--- config.mk ---
export PLATFORM = asap7
export DESIGN_NAME = reg_wb_arbiter
export DESIGN_NICKNAME = d
export VERILOG_FILES = /design/src/rtl/reg_wb_arbiter.sv
export SDC_FILE = /design/constraint.sdc
export NUM_CORES = 1
export LEC_CHECK = 0
export BUFFER_PORTS_ARGS = -buffer_cell BUFx2_ASAP7_75t_R
export CORE_UTILIZATION = 40
export CORNER = TC
export CTS_CLUSTER_SIZE = 40
export DETAILED_ROUTE_END_ITERATION = 8
export MAX_ROUTING_LAYER = M5
export PLACE_DENSITY = 0.73
export RECOVER_POWER = 100
export SKIP_LAST_GASP = 1
export SLEW_MARGIN = 30
export SYNTH_ARGS = -nofsm -noshare
export SYNTH_HDL_FRONTEND = slang
export SYNTH_SLANG_ARGS = --single-unit
--- constraint.sdc ---
# times in ps, capacitances in fF
create_clock -name clk -period 250 [get_ports clk]
set_input_delay 12.5 -clock clk [delete_from_list [all_inputs] [get_ports clk]]
set_output_delay 12.5 -clock clk [all_outputs]
set_load 2 [all_outputs]
--- src/rtl/reg_wb_arbiter.sv ---
// Round-robin arbiter sharing the register file write port between ALU and ID writeback,
// with a per-register pending-write scoreboard that drives the RAW stall.
module reg_wb_arbiter #(
   parameter int unsigned DATA_W   = 32,
   parameter int unsigned ADDR_W   = 3,
   parameter int unsigned NUM_REGS = 8,
   parameter int unsigned ZERO_REG = 7,
   parameter int unsigned PEND_W   = 2
) (
   input  logic              clk,
   input  logic              rst_n,
   input  logic              alu_wr_valid,
   input  logic [ADDR_W-1:0] alu_wr_addr,
   input  logic [DATA_W-1:0] alu_wr_data,
   output logic              alu_wr_ready,
   input  logic              id_wr_valid,
   input  logic [ADDR_W-1:0] id_wr_addr,
   input  logic [DATA_W-1:0] id_wr_data,
   output logic              id_wr_ready,
   input  logic              issue_valid,
   input  logic [ADDR_W-1:0] issue_addr,
   input  logic [ADDR_W-1:0] chk_addr1,
   input  logic [ADDR_W-1:0] chk_addr2,
   output logic              raw_stall,
   output logic              rf_write_enable,
   output logic [ADDR_W-1:0] rf_write_addr,
   output logic [DATA_W-1:0] rf_write_value_alu,
   output logic [DATA_W-1:0] rf_write_value_id,
   output logic              rf_write_data_sel,
   output logic              sb_overflow
);

   localparam logic [ADDR_W-1:0] ZeroAddr = ADDR_W'(ZERO_REG);
   localparam logic [PEND_W-1:0] PendMax  = '1;

   logic                last_alu_q, last_alu_d;
   logic                grant_alu, grant_id, grant_nonzero;
   logic                ovf_d;
   logic [NUM_REGS-1:0] inc_vec, dec_vec;
   logic [PEND_W-1:0]   cnt_q [NUM_REGS];
   logic [PEND_W-1:0]   cnt_d [NUM_REGS];

   // last_alu_q = 0 means ID won the last conflict, so ALU wins the next one.
   always_comb begin
      grant_alu     = alu_wr_valid & (~id_wr_valid | ~last_alu_q);
      grant_id      = id_wr_valid & ~grant_alu;
      alu_wr_ready  = grant_alu;
      id_wr_ready   = grant_id;
      last_alu_d    = last_alu_q;
      if (alu_wr_valid && id_wr_valid) begin
         last_alu_d = grant_alu;
      end
      grant_nonzero = (grant_alu && (alu_wr_addr != ZeroAddr)) ||
                      (grant_id && (id_wr_addr != ZeroAddr));
   end

   always_ff @(posedge clk or negedge rst_n) begin
      if (!rst_n) begin
         last_alu_q         <= 1'b0;
         rf_write_enable    <= 1'b0;
         rf_write_addr      <= '0;
         rf_write_value_alu <= '0;
         rf_write_value_id  <= '0;
         rf_write_data_sel  <= 1'b0;
      end else begin
         last_alu_q      <= last_alu_d;
         rf_write_enable <= grant_nonzero;
         if (grant_alu) begin
            rf_write_addr      <= alu_wr_addr;
            rf_write_value_alu <= alu_wr_data;
            rf_write_data_sel  <= 1'b1;
         end else if (grant_id) begin
            rf_write_addr      <= id_wr_addr;
            rf_write_value_id  <= id_wr_data;
            rf_write_data_sel  <= 1'b0;
         end
      end
   end

   // Retire happens on the edge the register file writes, i.e. while rf_write_enable is high.
   always_comb begin
      ovf_d = sb_overflow;
      for (int unsigned r = 0; r < NUM_REGS; r++) begin
         inc_vec[r] = issue_valid && (issue_addr == ADDR_W'(r)) && (issue_addr != ZeroAddr);
         dec_vec[r] = rf_write_enable && (rf_write_addr == ADDR_W'(r));
         cnt_d[r]   = cnt_q[r];
         if (inc_vec[r] && !dec_vec[r]) begin
            if (cnt_q[r] == PendMax) begin
               ovf_d = 1'b1;
            end else begin
               cnt_d[r] = cnt_q[r] + PEND_W'(1);
            end
         end else if (dec_vec[r] && !inc_vec[r] && (cnt_q[r] != '0)) begin
            cnt_d[r] = cnt_q[r] - PEND_W'(1);
         end
      end
   end

   always_ff @(posedge clk or negedge rst_n) begin
      if (!rst_n) begin
         sb_overflow <= 1'b0;
         for (int unsigned r = 0; r < NUM_REGS; r++) begin
            cnt_q[r] <= '0;
         end
      end else begin
         sb_overflow <= ovf_d;
         for (int unsigned r = 0; r < NUM_REGS; r++) begin
            cnt_q[r] <= cnt_d[r];
         end
      end
   end

   always_comb begin
      raw_stall = ((chk_addr1 != ZeroAddr) && (cnt_q[chk_addr1] != '0)) ||
                  ((chk_addr2 != ZeroAddr) && (cnt_q[chk_addr2] != '0));
   end

endmodule

# Yosys cells after proc, flatten, opt, wreduce, memory -nomap -nowiden
# Cells that the tools add are included.
[word_totals]
out_inout_bits = 73
reg_bits = 87
[op_classes]
eq_ne = 35
n_reduce_logical = 101
muxes = 50
addsub = 16
n_bitwise = 8
magnitude_cmp = 2
[ops]
columns = ["op", "count"]
rows = [
  ["$mux 2", 28],
  ["$logic_and 1x1->1", 53],
  ["$reduce_bool 2->1", 19],
  ["$eq 3x3->1 const B", 8],
  ["$mux 1", 18],
  ["$reduce_and 2->1", 9],
  ["$add 2x1->2 const B", 8],
  ["$eq 2x2->1 const B", 8],
  ["$logic_not 1->1", 16],
  ["$ne 2x2->1 const B", 8],
  ["$sub 2x1->2 const B", 8],
  ["$ne 3x3->1 const B", 5],
  ["$bmux 2 s3", 2],
  ["$eq 3x2->1 const B", 4],
  ["$ge 4x4->1 const B", 2],
  ["$not 3->4", 2],
  ["$eq 3x1->1 const B", 2],
  ["$logic_not 3->1", 2],
  ["$mux 3", 2],
  ["$not 1->1", 3],
  ["$and 1x1->1", 2],
  ["$logic_or 1x1->1", 2],
  ["$or 1x1->1", 1],
]

# Longest topological paths before layout
# Gate-level depths: netlist (run 1).
[depth]
ltp_word = 19
mapped_depth = 6

# Worst setup path before layout (run 1)
# Ideal clock, no wire load.
[synth_path]
path_kind = "reg2reg"
start = "register rf_write_addr[2]"
end = "register sb_overflow"
required_time_ps = 223.8
path_slack_ps = 6.1
stages_incl_launch_ff = 6
synth_period_minus_slack_ps = 243.9
arrival_ps = 217.7
cell_sequence = "DFFASRHQNx1 -> NOR2x1 -> AND3x1 -> OR3x1 -> OA33x2 -> NAND3x2"
[synth_between]
elab_chain_cells = 19
word_cells_on_any_way = 47
cone_classes = "eq/ne (7); mux (15); reduce/logical (25)"
[synth_rtl]
columns = ["element", "line", "source"]
rows = [
  ["from (decl)", "26", "output logic [ADDR_W-1:0] rf_write_addr,"],
  ["from (signal assigned)", "69", "rf_write_addr <= alu_wr_addr;"],
  ["from (signal assigned)", "73", "rf_write_addr <= id_wr_addr;"],
  ["$logic_not 3->1", "85", "dec_vec[r] = rf_write_enable && (rf_write_addr == ADDR_W'(r));"],
  ["$logic_and 1x1->1", "85", ""],
  ["$logic_not 1->1", "87", "if (inc_vec[r] && !dec_vec[r]) begin"],
  ["$logic_and 1x1->1", "87", ""],
  ["$mux 1", "87", ""],
  ["$mux 1", "88", "if (cnt_q[r] == PendMax) begin"],
  ["$mux 1", "87", ""],
  ["$mux 1", "88", ""],
  ["(+4 left out)", "--", ""],
  ["$mux 1", "87", ""],
  ["$mux 1", "88", ""],
  ["$mux 1", "87", ""],
  ["$mux 1", "88", ""],
  ["$mux 1", "87", ""],
  ["$mux 1", "88", ""],
  ["$mux 1 *", "87", ""],
  ["net ovf_d", "38", "logic ovf_d;"],
  ["to (signal assigned)", "106", "sb_overflow <= ovf_d;"],
  ["to (decl)", "30", "output logic sb_overflow"],
]
# Mark *: on every way through the listed nets, which the timed path passes. The rest lies on a longest branch.
# A chain may end at the register's enable or synchronous reset.

# Final worst setup path (run 1)
[layout_path]
start = "register cnt_q[13] in the netlist's numbering"
end = "output raw_stall"
[layout_between]
elab_chain_cells = 6
word_cells_on_any_way = 11
cone_classes = "mux (6); reduce/logical (5)"
[layout_rtl]
columns = ["element", "line", "source"]
rows = [
  ["from (decl)", "40", "logic [PEND_W-1:0] cnt_q [NUM_REGS];"],
  ["from (signal, indexed assignment)", "108", "cnt_q[r] <= cnt_d[r];"],
  ["$bmux 2 s3, on equally long branches", "114, 115", ""],
  ["$mux 2, on equally long branches (2 in a row)", "114, 115", ""],
  ["$reduce_bool 2->1, on equally long branches", "114, 115", ""],
  ["$logic_and 1x1->1, on equally long branches", "114, 115", ""],
  ["$logic_or 1x1->1 *", "114", "raw_stall = ((chk_addr1 != ZeroAddr) && (cnt_q[chk_addr1] != '0)) ||"],
  ["to (decl)", "24", "output logic raw_stall,"],
]
# Every way passes the cells marked *; elsewhere a longest branch is shown, timed or not. The select of a mux whose other input is x is not followed.

==> summary.txt, run 1 <==
Data required, critical path - 238 ps
Number of global-route vias before repair - 5773
CTS tree - built
Adder-Cell Fraction of Synth Area - 0%
Vias per inst - 5.931
Setup TNS - -28.83 ps
Crit-path cells - AO21x1 -> AND3x1 -> NOR2x1 -> OR4x1 -> BUFx3
CP max stage cell - DFFASRHQNx1
Largest cells by area after synthesis - DFFASRHQNx1 52%, AO21x1 12%, AND2x2 9.2%, INVx1 5.9%, AND3x1 2.7%
Max incr delay on CP - 70 ps
Global placer's final weighted congestion - 0.6781
Max-capacitance violation count - 0
Detailed placer's ending HPWL - 1.116 mm
Synthesized cell area - 61.79 sq um
Main combinational cell family by area after synthesis - simple AND/OR/NAND/NOR gates
Final Util - 64.33%
Leakage - 70.28 nW
Tightest Pin Transition - 136.9 ps
M3 Wirelength - 850 um
VDD IR max - 0.004826 V
I/O pin count - 157
CP max FO - 3
Worst R2R Setup Slack - -7 ps
Pwr dens - 16730 mW/mm^2
Type of the worst setup path - reg -> out
Peak Freq - 3.674 GHz
Syn Area/Cell - 0.1376 sq um
Port Buffers - 156
Type of the worst min-delay path - in -> reg
RSZ-0062 raised after global routing - yes
Status - complete, but fails checks
Final worst slack - -22.19 ps
CTS H-tree lvls - 3
M2 WL - 563 um
Final setup fails - 2
Num CTS Buffers - 9
Antenna Nets Post-Route - 0
Worst clock skew - 4.487 ps
Setup crit start kind - register
1st-pass router iterations - 4
Fraction of the mapped netlist area in simple logic gates - 21.26%
First-pass GRT wire length - 2.684 mm
Overflow after GRT - 0
Largest net degree at the start of global routing - 34
Max-slew headroom - 57.22%
Height of the die - 14.43 um
Synth unique cells - 30
CP endpoint kind - output port
GRT Util Overall - 13.09%
CTS Buffer Depth - 2
Initial core utilization - 41.13%
Drt wl/cell - 1.729 um
Period minus WS final - 272.2 ps
Antenna cells - 0
Placed Area - 79.78 sq um
Layout Nets - 989
Rows - 45
Flops & latches, synth - 85
Period utilization - 108.9%
Failing checks - setup timing
Share of cells above drive strength 1 - 52.42%
Clk pin slew, worst setup/hold paths - 27 ps
Post-synthesis xor/xnor area fraction - 0.2596%
Core box area - 150.2 sq um
DRC - 0
Minimum hold slack - 2.523 ps
Root Driver - BUFx4
Max Slew Vio Count - 0
Endpoints failing hold - 0
Wire length on M4 - 243 um
Yosys top cell area share - 52.15%
Vias - 5931
Gate Count Post-Synth - 449
Iteration-0 DRC Markers - 143
Later-pin clock latency in the skew report - 66 ps
Yosys Warn Count - 1
Clock sink total - 85
Total detailed-routing wirelength - 1.729 mm
Final Instance Area - 96.65 sq um
P&R area growth vs syn - 56.42%
Largest area contributor in the netlist - DFFASRHQNx1
Crit path arrival time - 260 ps
Compound-Gate Fraction of Synth Area - 17.98%
Die area - 208.2 sq um
Chip width - 14.43 um
Sequential area share after synthesis - 52.15%
[synth_stat cells, drive strengths merged]
library cell	number
NAND2	12
AOI21	3
XNOR2	1
AND3	19
OA33	2
INV	89
OAI21	9
NAND3	1
AO21	88
OA211	2
OA31	1
TIEHI	1
OR3	14
OR2	6
OA21	3
AOI211	2
AND4	8
BUF	15
OR4	7
AO32	4
NOR2	10
DFFASRHQN	85
OAI22	1
NOR3	1
AND2	65
[cell families after synthesis]
logic type | count (synthesis)
buffers and inverters | 104
XOR/XNOR | 1
AND/OR/NAND/NOR | 143
AO/OA/AOI/OAI | 115
flip-flops | 85
other | 1
[flip-flops by register name, indices dropped and copies added (netlist names)]
| name | count |
|---|---|
| rf_write_data_sel | 1 |
| rf_write_enable | 1 |
| sb_overflow | 1 |
| cnt_q | 14 |
| rf_write_value_id | 32 |
| rf_write_addr | 3 |
| last_alu_q | 1 |
| rf_write_value_alu | 32 |
[layer usage]
layer / part of all wire, % / vias to the layer above / global-route usage (%)
M7: 0 / - / -
M6: 0 / 0 / -
M5: 4.2 / 0 / 2.888
M4: 14 / 87 / 5.036
M3: 49 / 489 / 21.07
M2: 33 / 3084 / 20.18
M1: - / 2271 / -
[repair_timing]
action,CTS,global route
pin swaps,7,9
setup endpoints to repair,3,5
resized for setup,6,3
endpoints found under the hold margin,104,11
gates cloned,2,0
hold buffers,164,16
setup buffers,14,10
[area by class of cell]
class	count	area, sq um
timing repair inverter	1	0.04374
tap	90	2.624
fill	735	53.60
timing repair buffer	375	28.02
clock buffer	10	1.094
tie	85	3.718
sequential	85	32.22
inverter	89	3.966
multi-input combinational	259	24.41
clock inverter	6	0.5540
[layout by cell type, fill, tap and decap left out, drive strengths merged]
cell type / Yosys / layout
BUF: 15 / 385
INV: 89 / 96
AO21: 88 / 88
DFFASRHQN: 85 / 85
TIEHI: 1 / 85
AND2: 65 / 65
AND3: 19 / 19
OR3: 14 / 14
NAND2: 12 / 12
NOR2: 10 / 10
OAI21: 9 / 9
AND4: 8 / 8
OR4: 7 / 7
OR2: 6 / 6
AO32: 4 / 4
AOI21: 3 / 3
OA21: 3 / 3
OA211: 2 / 2
OA33: 2 / 2
AOI211: 2 / 2
OAI22: 1 / 1
OA31: 1 / 1
NAND3: 1 / 1
XNOR2: 1 / 1
NOR3: 1 / 1
[through the flow]
stage	total power, mW	setup WS, ps	instances
floorplan	1.030	6.147	533
finish	1.617	-22.19	1000
detailed placement	1.232	6.769	778
global placement	1.220	11.82	778
CTS	1.598	-22.43	974
global route	1.675	-32.26	1000
[worst paths after layout]
check,start,endpoint,cells past startpoint
min in group asynchronous,rst_n,rf_write_value_id[28]$_DFFE_PN0P_,5
max in group asynchronous,rst_n,rf_write_value_id[29]$_DFFE_PN0P_,5
worst max-delay path,cnt_q[13]$_DFFE_PN0P_,raw_stall,5
worst min-delay path,id_wr_valid,rf_write_data_sel$_DFFE_PN0P_,4
worst min register to register,rf_write_value_alu[7]$_DFFE_PN0P_,rf_write_value_alu[7]$_DFFE_PN0P_,2
worst max register to register,last_alu_q$_DFFE_PN0P_,rf_write_value_alu[1]$_DFFE_PN0P_,4
[where the power goes]
part | total (mW) | internal [mW] | leakage (nW) | switching [mW]
clock | 0.243 | 0.0915 | 1.98 | 0.151
combinational | 0.790 | 0.412 | 53.3 | 0.377
sequential | 0.585 | 0.527 | 15.0 | 0.0579
total | 1.62 | 1.03 | 70.3 | 0.586
[worst max-delay path: cells and delay by family (launching register included)]
kind / cells / cell delay [ps]
flops: 1 / 70
buf+inv: 1 / 21
compound gates: 1 / 25
simple gates: 3 / 78
Note: power is estimated with default switching activity, not from simulation.
==> run 2: changes to the inputs <==
--- a/config.mk
+++ b/config.mk
@@ -10,7 +10,6 @@
 export CORNER = TC
 export CTS_CLUSTER_SIZE = 40
 export DETAILED_ROUTE_END_ITERATION = 8
-export MAX_ROUTING_LAYER = M5
 export PLACE_DENSITY = 0.73
 export RECOVER_POWER = 100
 export SKIP_LAST_GASP = 1
==> run 2 against run 1 <==
  * The run still ends with setup timing unresolved
  * First-iteration DRC count is 20% lower
  * Flip-flop and latch count unchanged
  * Clock power up 16%
  * Utilization rose by 0.21 points
  * Non-clock buffer count down 3
  * Die area is the same
  * Fmax down 0.74%
  * Count of clock-buffer cells in the layout rose by 4
  * Register-to-register slack lost 11 ps
  * Global-route usage is 3.2 points lower
  * Critical path type unchanged
  * Critical endpoint unchanged
  * Highest routed layer is now M6
==> summary.txt, run 2 (synthesis gave the netlist of run 1 again) <==
Status - complete, but fails checks (unchanged)
Failing checks - setup timing (unchanged)
CP max FO - 3 (unchanged)
Setup TNS - -42.06 ps (was -28.83 ps)
Vias - 5920 (was 5931)
Chip width - 14.43 um (unchanged)
Leakage - 70.61 nW (was 70.28 nW)
Fill cell count - 724 (was 735)
1st-pass router iterations - 4 (unchanged)
Vias per inst - 5.938 (was 5.931)
Antenna Nets Post-Route - 0 (unchanged)
Number of global-route vias before repair - 5816 (was 5773)
Later-pin clock latency in the skew report - 66 ps (about the same)
Antenna cells - 0 (unchanged)
Clock sink total - 85 (unchanged)
Worst clock skew - 4.796 ps (was 4.487 ps)
Data required, critical path - 238 ps (about the same)
Max-slew headroom - 57.43% (was 57.22%)
Pwr dens - 16970 mW/mm^2 (was 16730 mW/mm^2)
Final Instance Area - 96.97 sq um (was 96.65 sq um)
VDD IR max - 0.004491 V (was 0.004826 V)
Crit path arrival time - 262 ps (was 260 ps)
Tightest Pin Transition - 136.2 ps (was 136.9 ps)
Total detailed-routing wirelength - 1.689 mm (was 1.729 mm)
Max-capacitance violation count - 0 (unchanged)
Worst Hold Depth - 4 (unchanged)
RSZ-0062 raised after global routing - yes (unchanged)
CTS tree - built (unchanged)
Initial core utilization - 41.13% (unchanged)
Reg-to-reg startpoint - last_alu_q$_DFFE_PN0P_ (unchanged)
GRT Util Overall - 9.909% (was 13.09%)
Overflow after GRT - 0 (unchanged)
Final Util - 64.54% (was 64.33%)
CTS H-tree lvls - 3 (unchanged)
Type of the worst setup path - reg -> out (unchanged)
Iteration-0 DRC Markers - 114 (was 143)
Global placer's final weighted congestion - 0.6080 (was 0.6781)
Drt wl/cell - 1.694 um (was 1.729 um)
Core box area - 150.2 sq um (unchanged)
Rows - 45 (unchanged)
Num CTS Buffers - 9 (unchanged)
Worst R2R Setup Slack - -17 ps (was -7 ps)
First-pass GRT wire length - 2.666 mm (was 2.684 mm)
DP Cell Count - 778 (unchanged)
Placed Area - 79.78 sq um (unchanged)
Period minus WS final - 274.2 ps (was 272.2 ps)
Reg2Reg Depth - 6 (was 4)
Period utilization - 109.7% (was 108.9%)
Non-Filler Instances - 997 (was 1000)
Type of the worst min-delay path - in -> reg (unchanged)
Share of cells above drive strength 1 - 52.37% (was 52.42%)
Most common cell after layout, fill and taps aside - BUFx2 (unchanged)
Detailed placer's ending HPWL - 1.122 mm (was 1.116 mm)
Final setup fails - 3 (was 2)
Placement Setup Slack - 5.438 ps (was 6.769 ps)
P&R area growth vs syn - 56.94% (was 56.42%)
Endpoints failing hold - 0 (unchanged)
Biggest regs - rf_write_value_alu: 32 flops, rf_write_value_id: 32 flops, cnt_q: 14 flops (unchanged)
Max Slew Vio Count - 0 (unchanged)
CP endpoint kind - output port (unchanged)
Port Buffers - 156 (unchanged)
R2R Path End - rf_write_value_alu[1]$_DFFE_PN0P_ (unchanged)
Die area - 208.2 sq um (unchanged)
Minimum hold slack - 1.774 ps (was 2.523 ps)
WHS Endpoint - rf_write_data_sel$_DFFE_PN0P_ (unchanged)
Most frequent cells in the layout - 344 x BUFx2, 88 x AO21x1, 87 x INVx1 (was 344 x BUFx2, 88 x INVx1, 88 x AO21x1)
Setup crit start kind - register (unchanged)
Root Driver - BUFx4 (unchanged)
Height of the die - 14.43 um (unchanged)
I/O pin count - 157 (unchanged)
DRC - 0 (unchanged)
Layout Nets - 986 (was 989)
Final worst slack - -24.21 ps (was -22.19 ps)
CTS Buffer Depth - 2 (unchanged)
Clk pin slew, worst setup/hold paths - 26 ps (was 27 ps)
Largest net degree at the start of global routing - 34 (unchanged)
Tot Pwr - 1.645 mW (was 1.617 mW)
Worst min-delay path startpoint - id_wr_valid (unchanged)
Peak Freq - 3.647 GHz (was 3.674 GHz)
==> run 2: final cells by class <==
class,count,area (sq um),share of cell area (%)
Inverter,89,3.966,4.090
Tie cell,85,3.718,3.834
Tap cell,90,2.624,2.706
Multi-Input combinational cell,259,24.41,25.17
Sequential cell,85,32.22,33.23
Clock inverter,2,0.4520,0.4661
Timing Repair inverter,1,0.05832,0.06014
Clock buffer,14,1.779,1.834
Timing Repair Buffer,372,27.75,28.61
==> run 2: critical path, cell delays in order, from the launching register on <==
cell and delay (ps):
DFFASRHQNx1 72, AO21x1 25, AND3x1 28, NOR2x1 13, OR4x1 36, BUFx3 21
==> run 2: per-layer routing <==
layer | vias to the layer above | routed length, um | share of wire [%] | GRT usage, %
M7 | - | 0 | 0 | 0
M1 | 2265 | - | - | -
M3 | 463 | 817 | 48 | 20.13
M6 | 0 | 1 | 0.059 | 0
M5 | 2 | 82 | 4.9 | 4.008
M4 | 94 | 231 | 14 | 4.263
M2 | 3096 | 557 | 33 | 20.23
==> run 2: how the worst max path moves through the flow <==
stage,slack [ps],depth (start not counted),to,from
after floorplan,6,5,sb_overflow$_DFF_PN0_,rf_write_addr[2]$_DFFE_PN0P_
after global placement,12,5,cnt_q[4]$_DFFE_PN0P_,rf_write_enable$_DFF_PN0_
after detailed placement,5,4,sb_overflow$_DFF_PN0_,rf_write_addr[1]$_DFFE_PN0P_
after CTS,-22,5,raw_stall,cnt_q[11]$_DFFE_PN0P_
after global routing,-31,5,raw_stall,cnt_q[9]$_DFFE_PN0P_
final,-24,5,raw_stall,cnt_q[13]$_DFFE_PN0P_
==> run 2: repair_timing <==
item                                   CTS  global route
hold buffers                           162            18
cloned                                   1             1
setup buffers                           13             8
pin swaps                                6             4
setup endpoints to repair                3             5
resized for setup                        5             3
endpoints found under the hold margin  103            12
==> run 2: power by group <==
| group | total, mW | leakage, nW | internal (mW) | switching [mW] |
|---|---|---|---|---|
| registers | 0.584 | 15.0 | 0.527 | 0.0563 |
| clock network | 0.282 | 2.61 | 0.138 | 0.143 |
| logic | 0.780 | 53.0 | 0.405 | 0.375 |
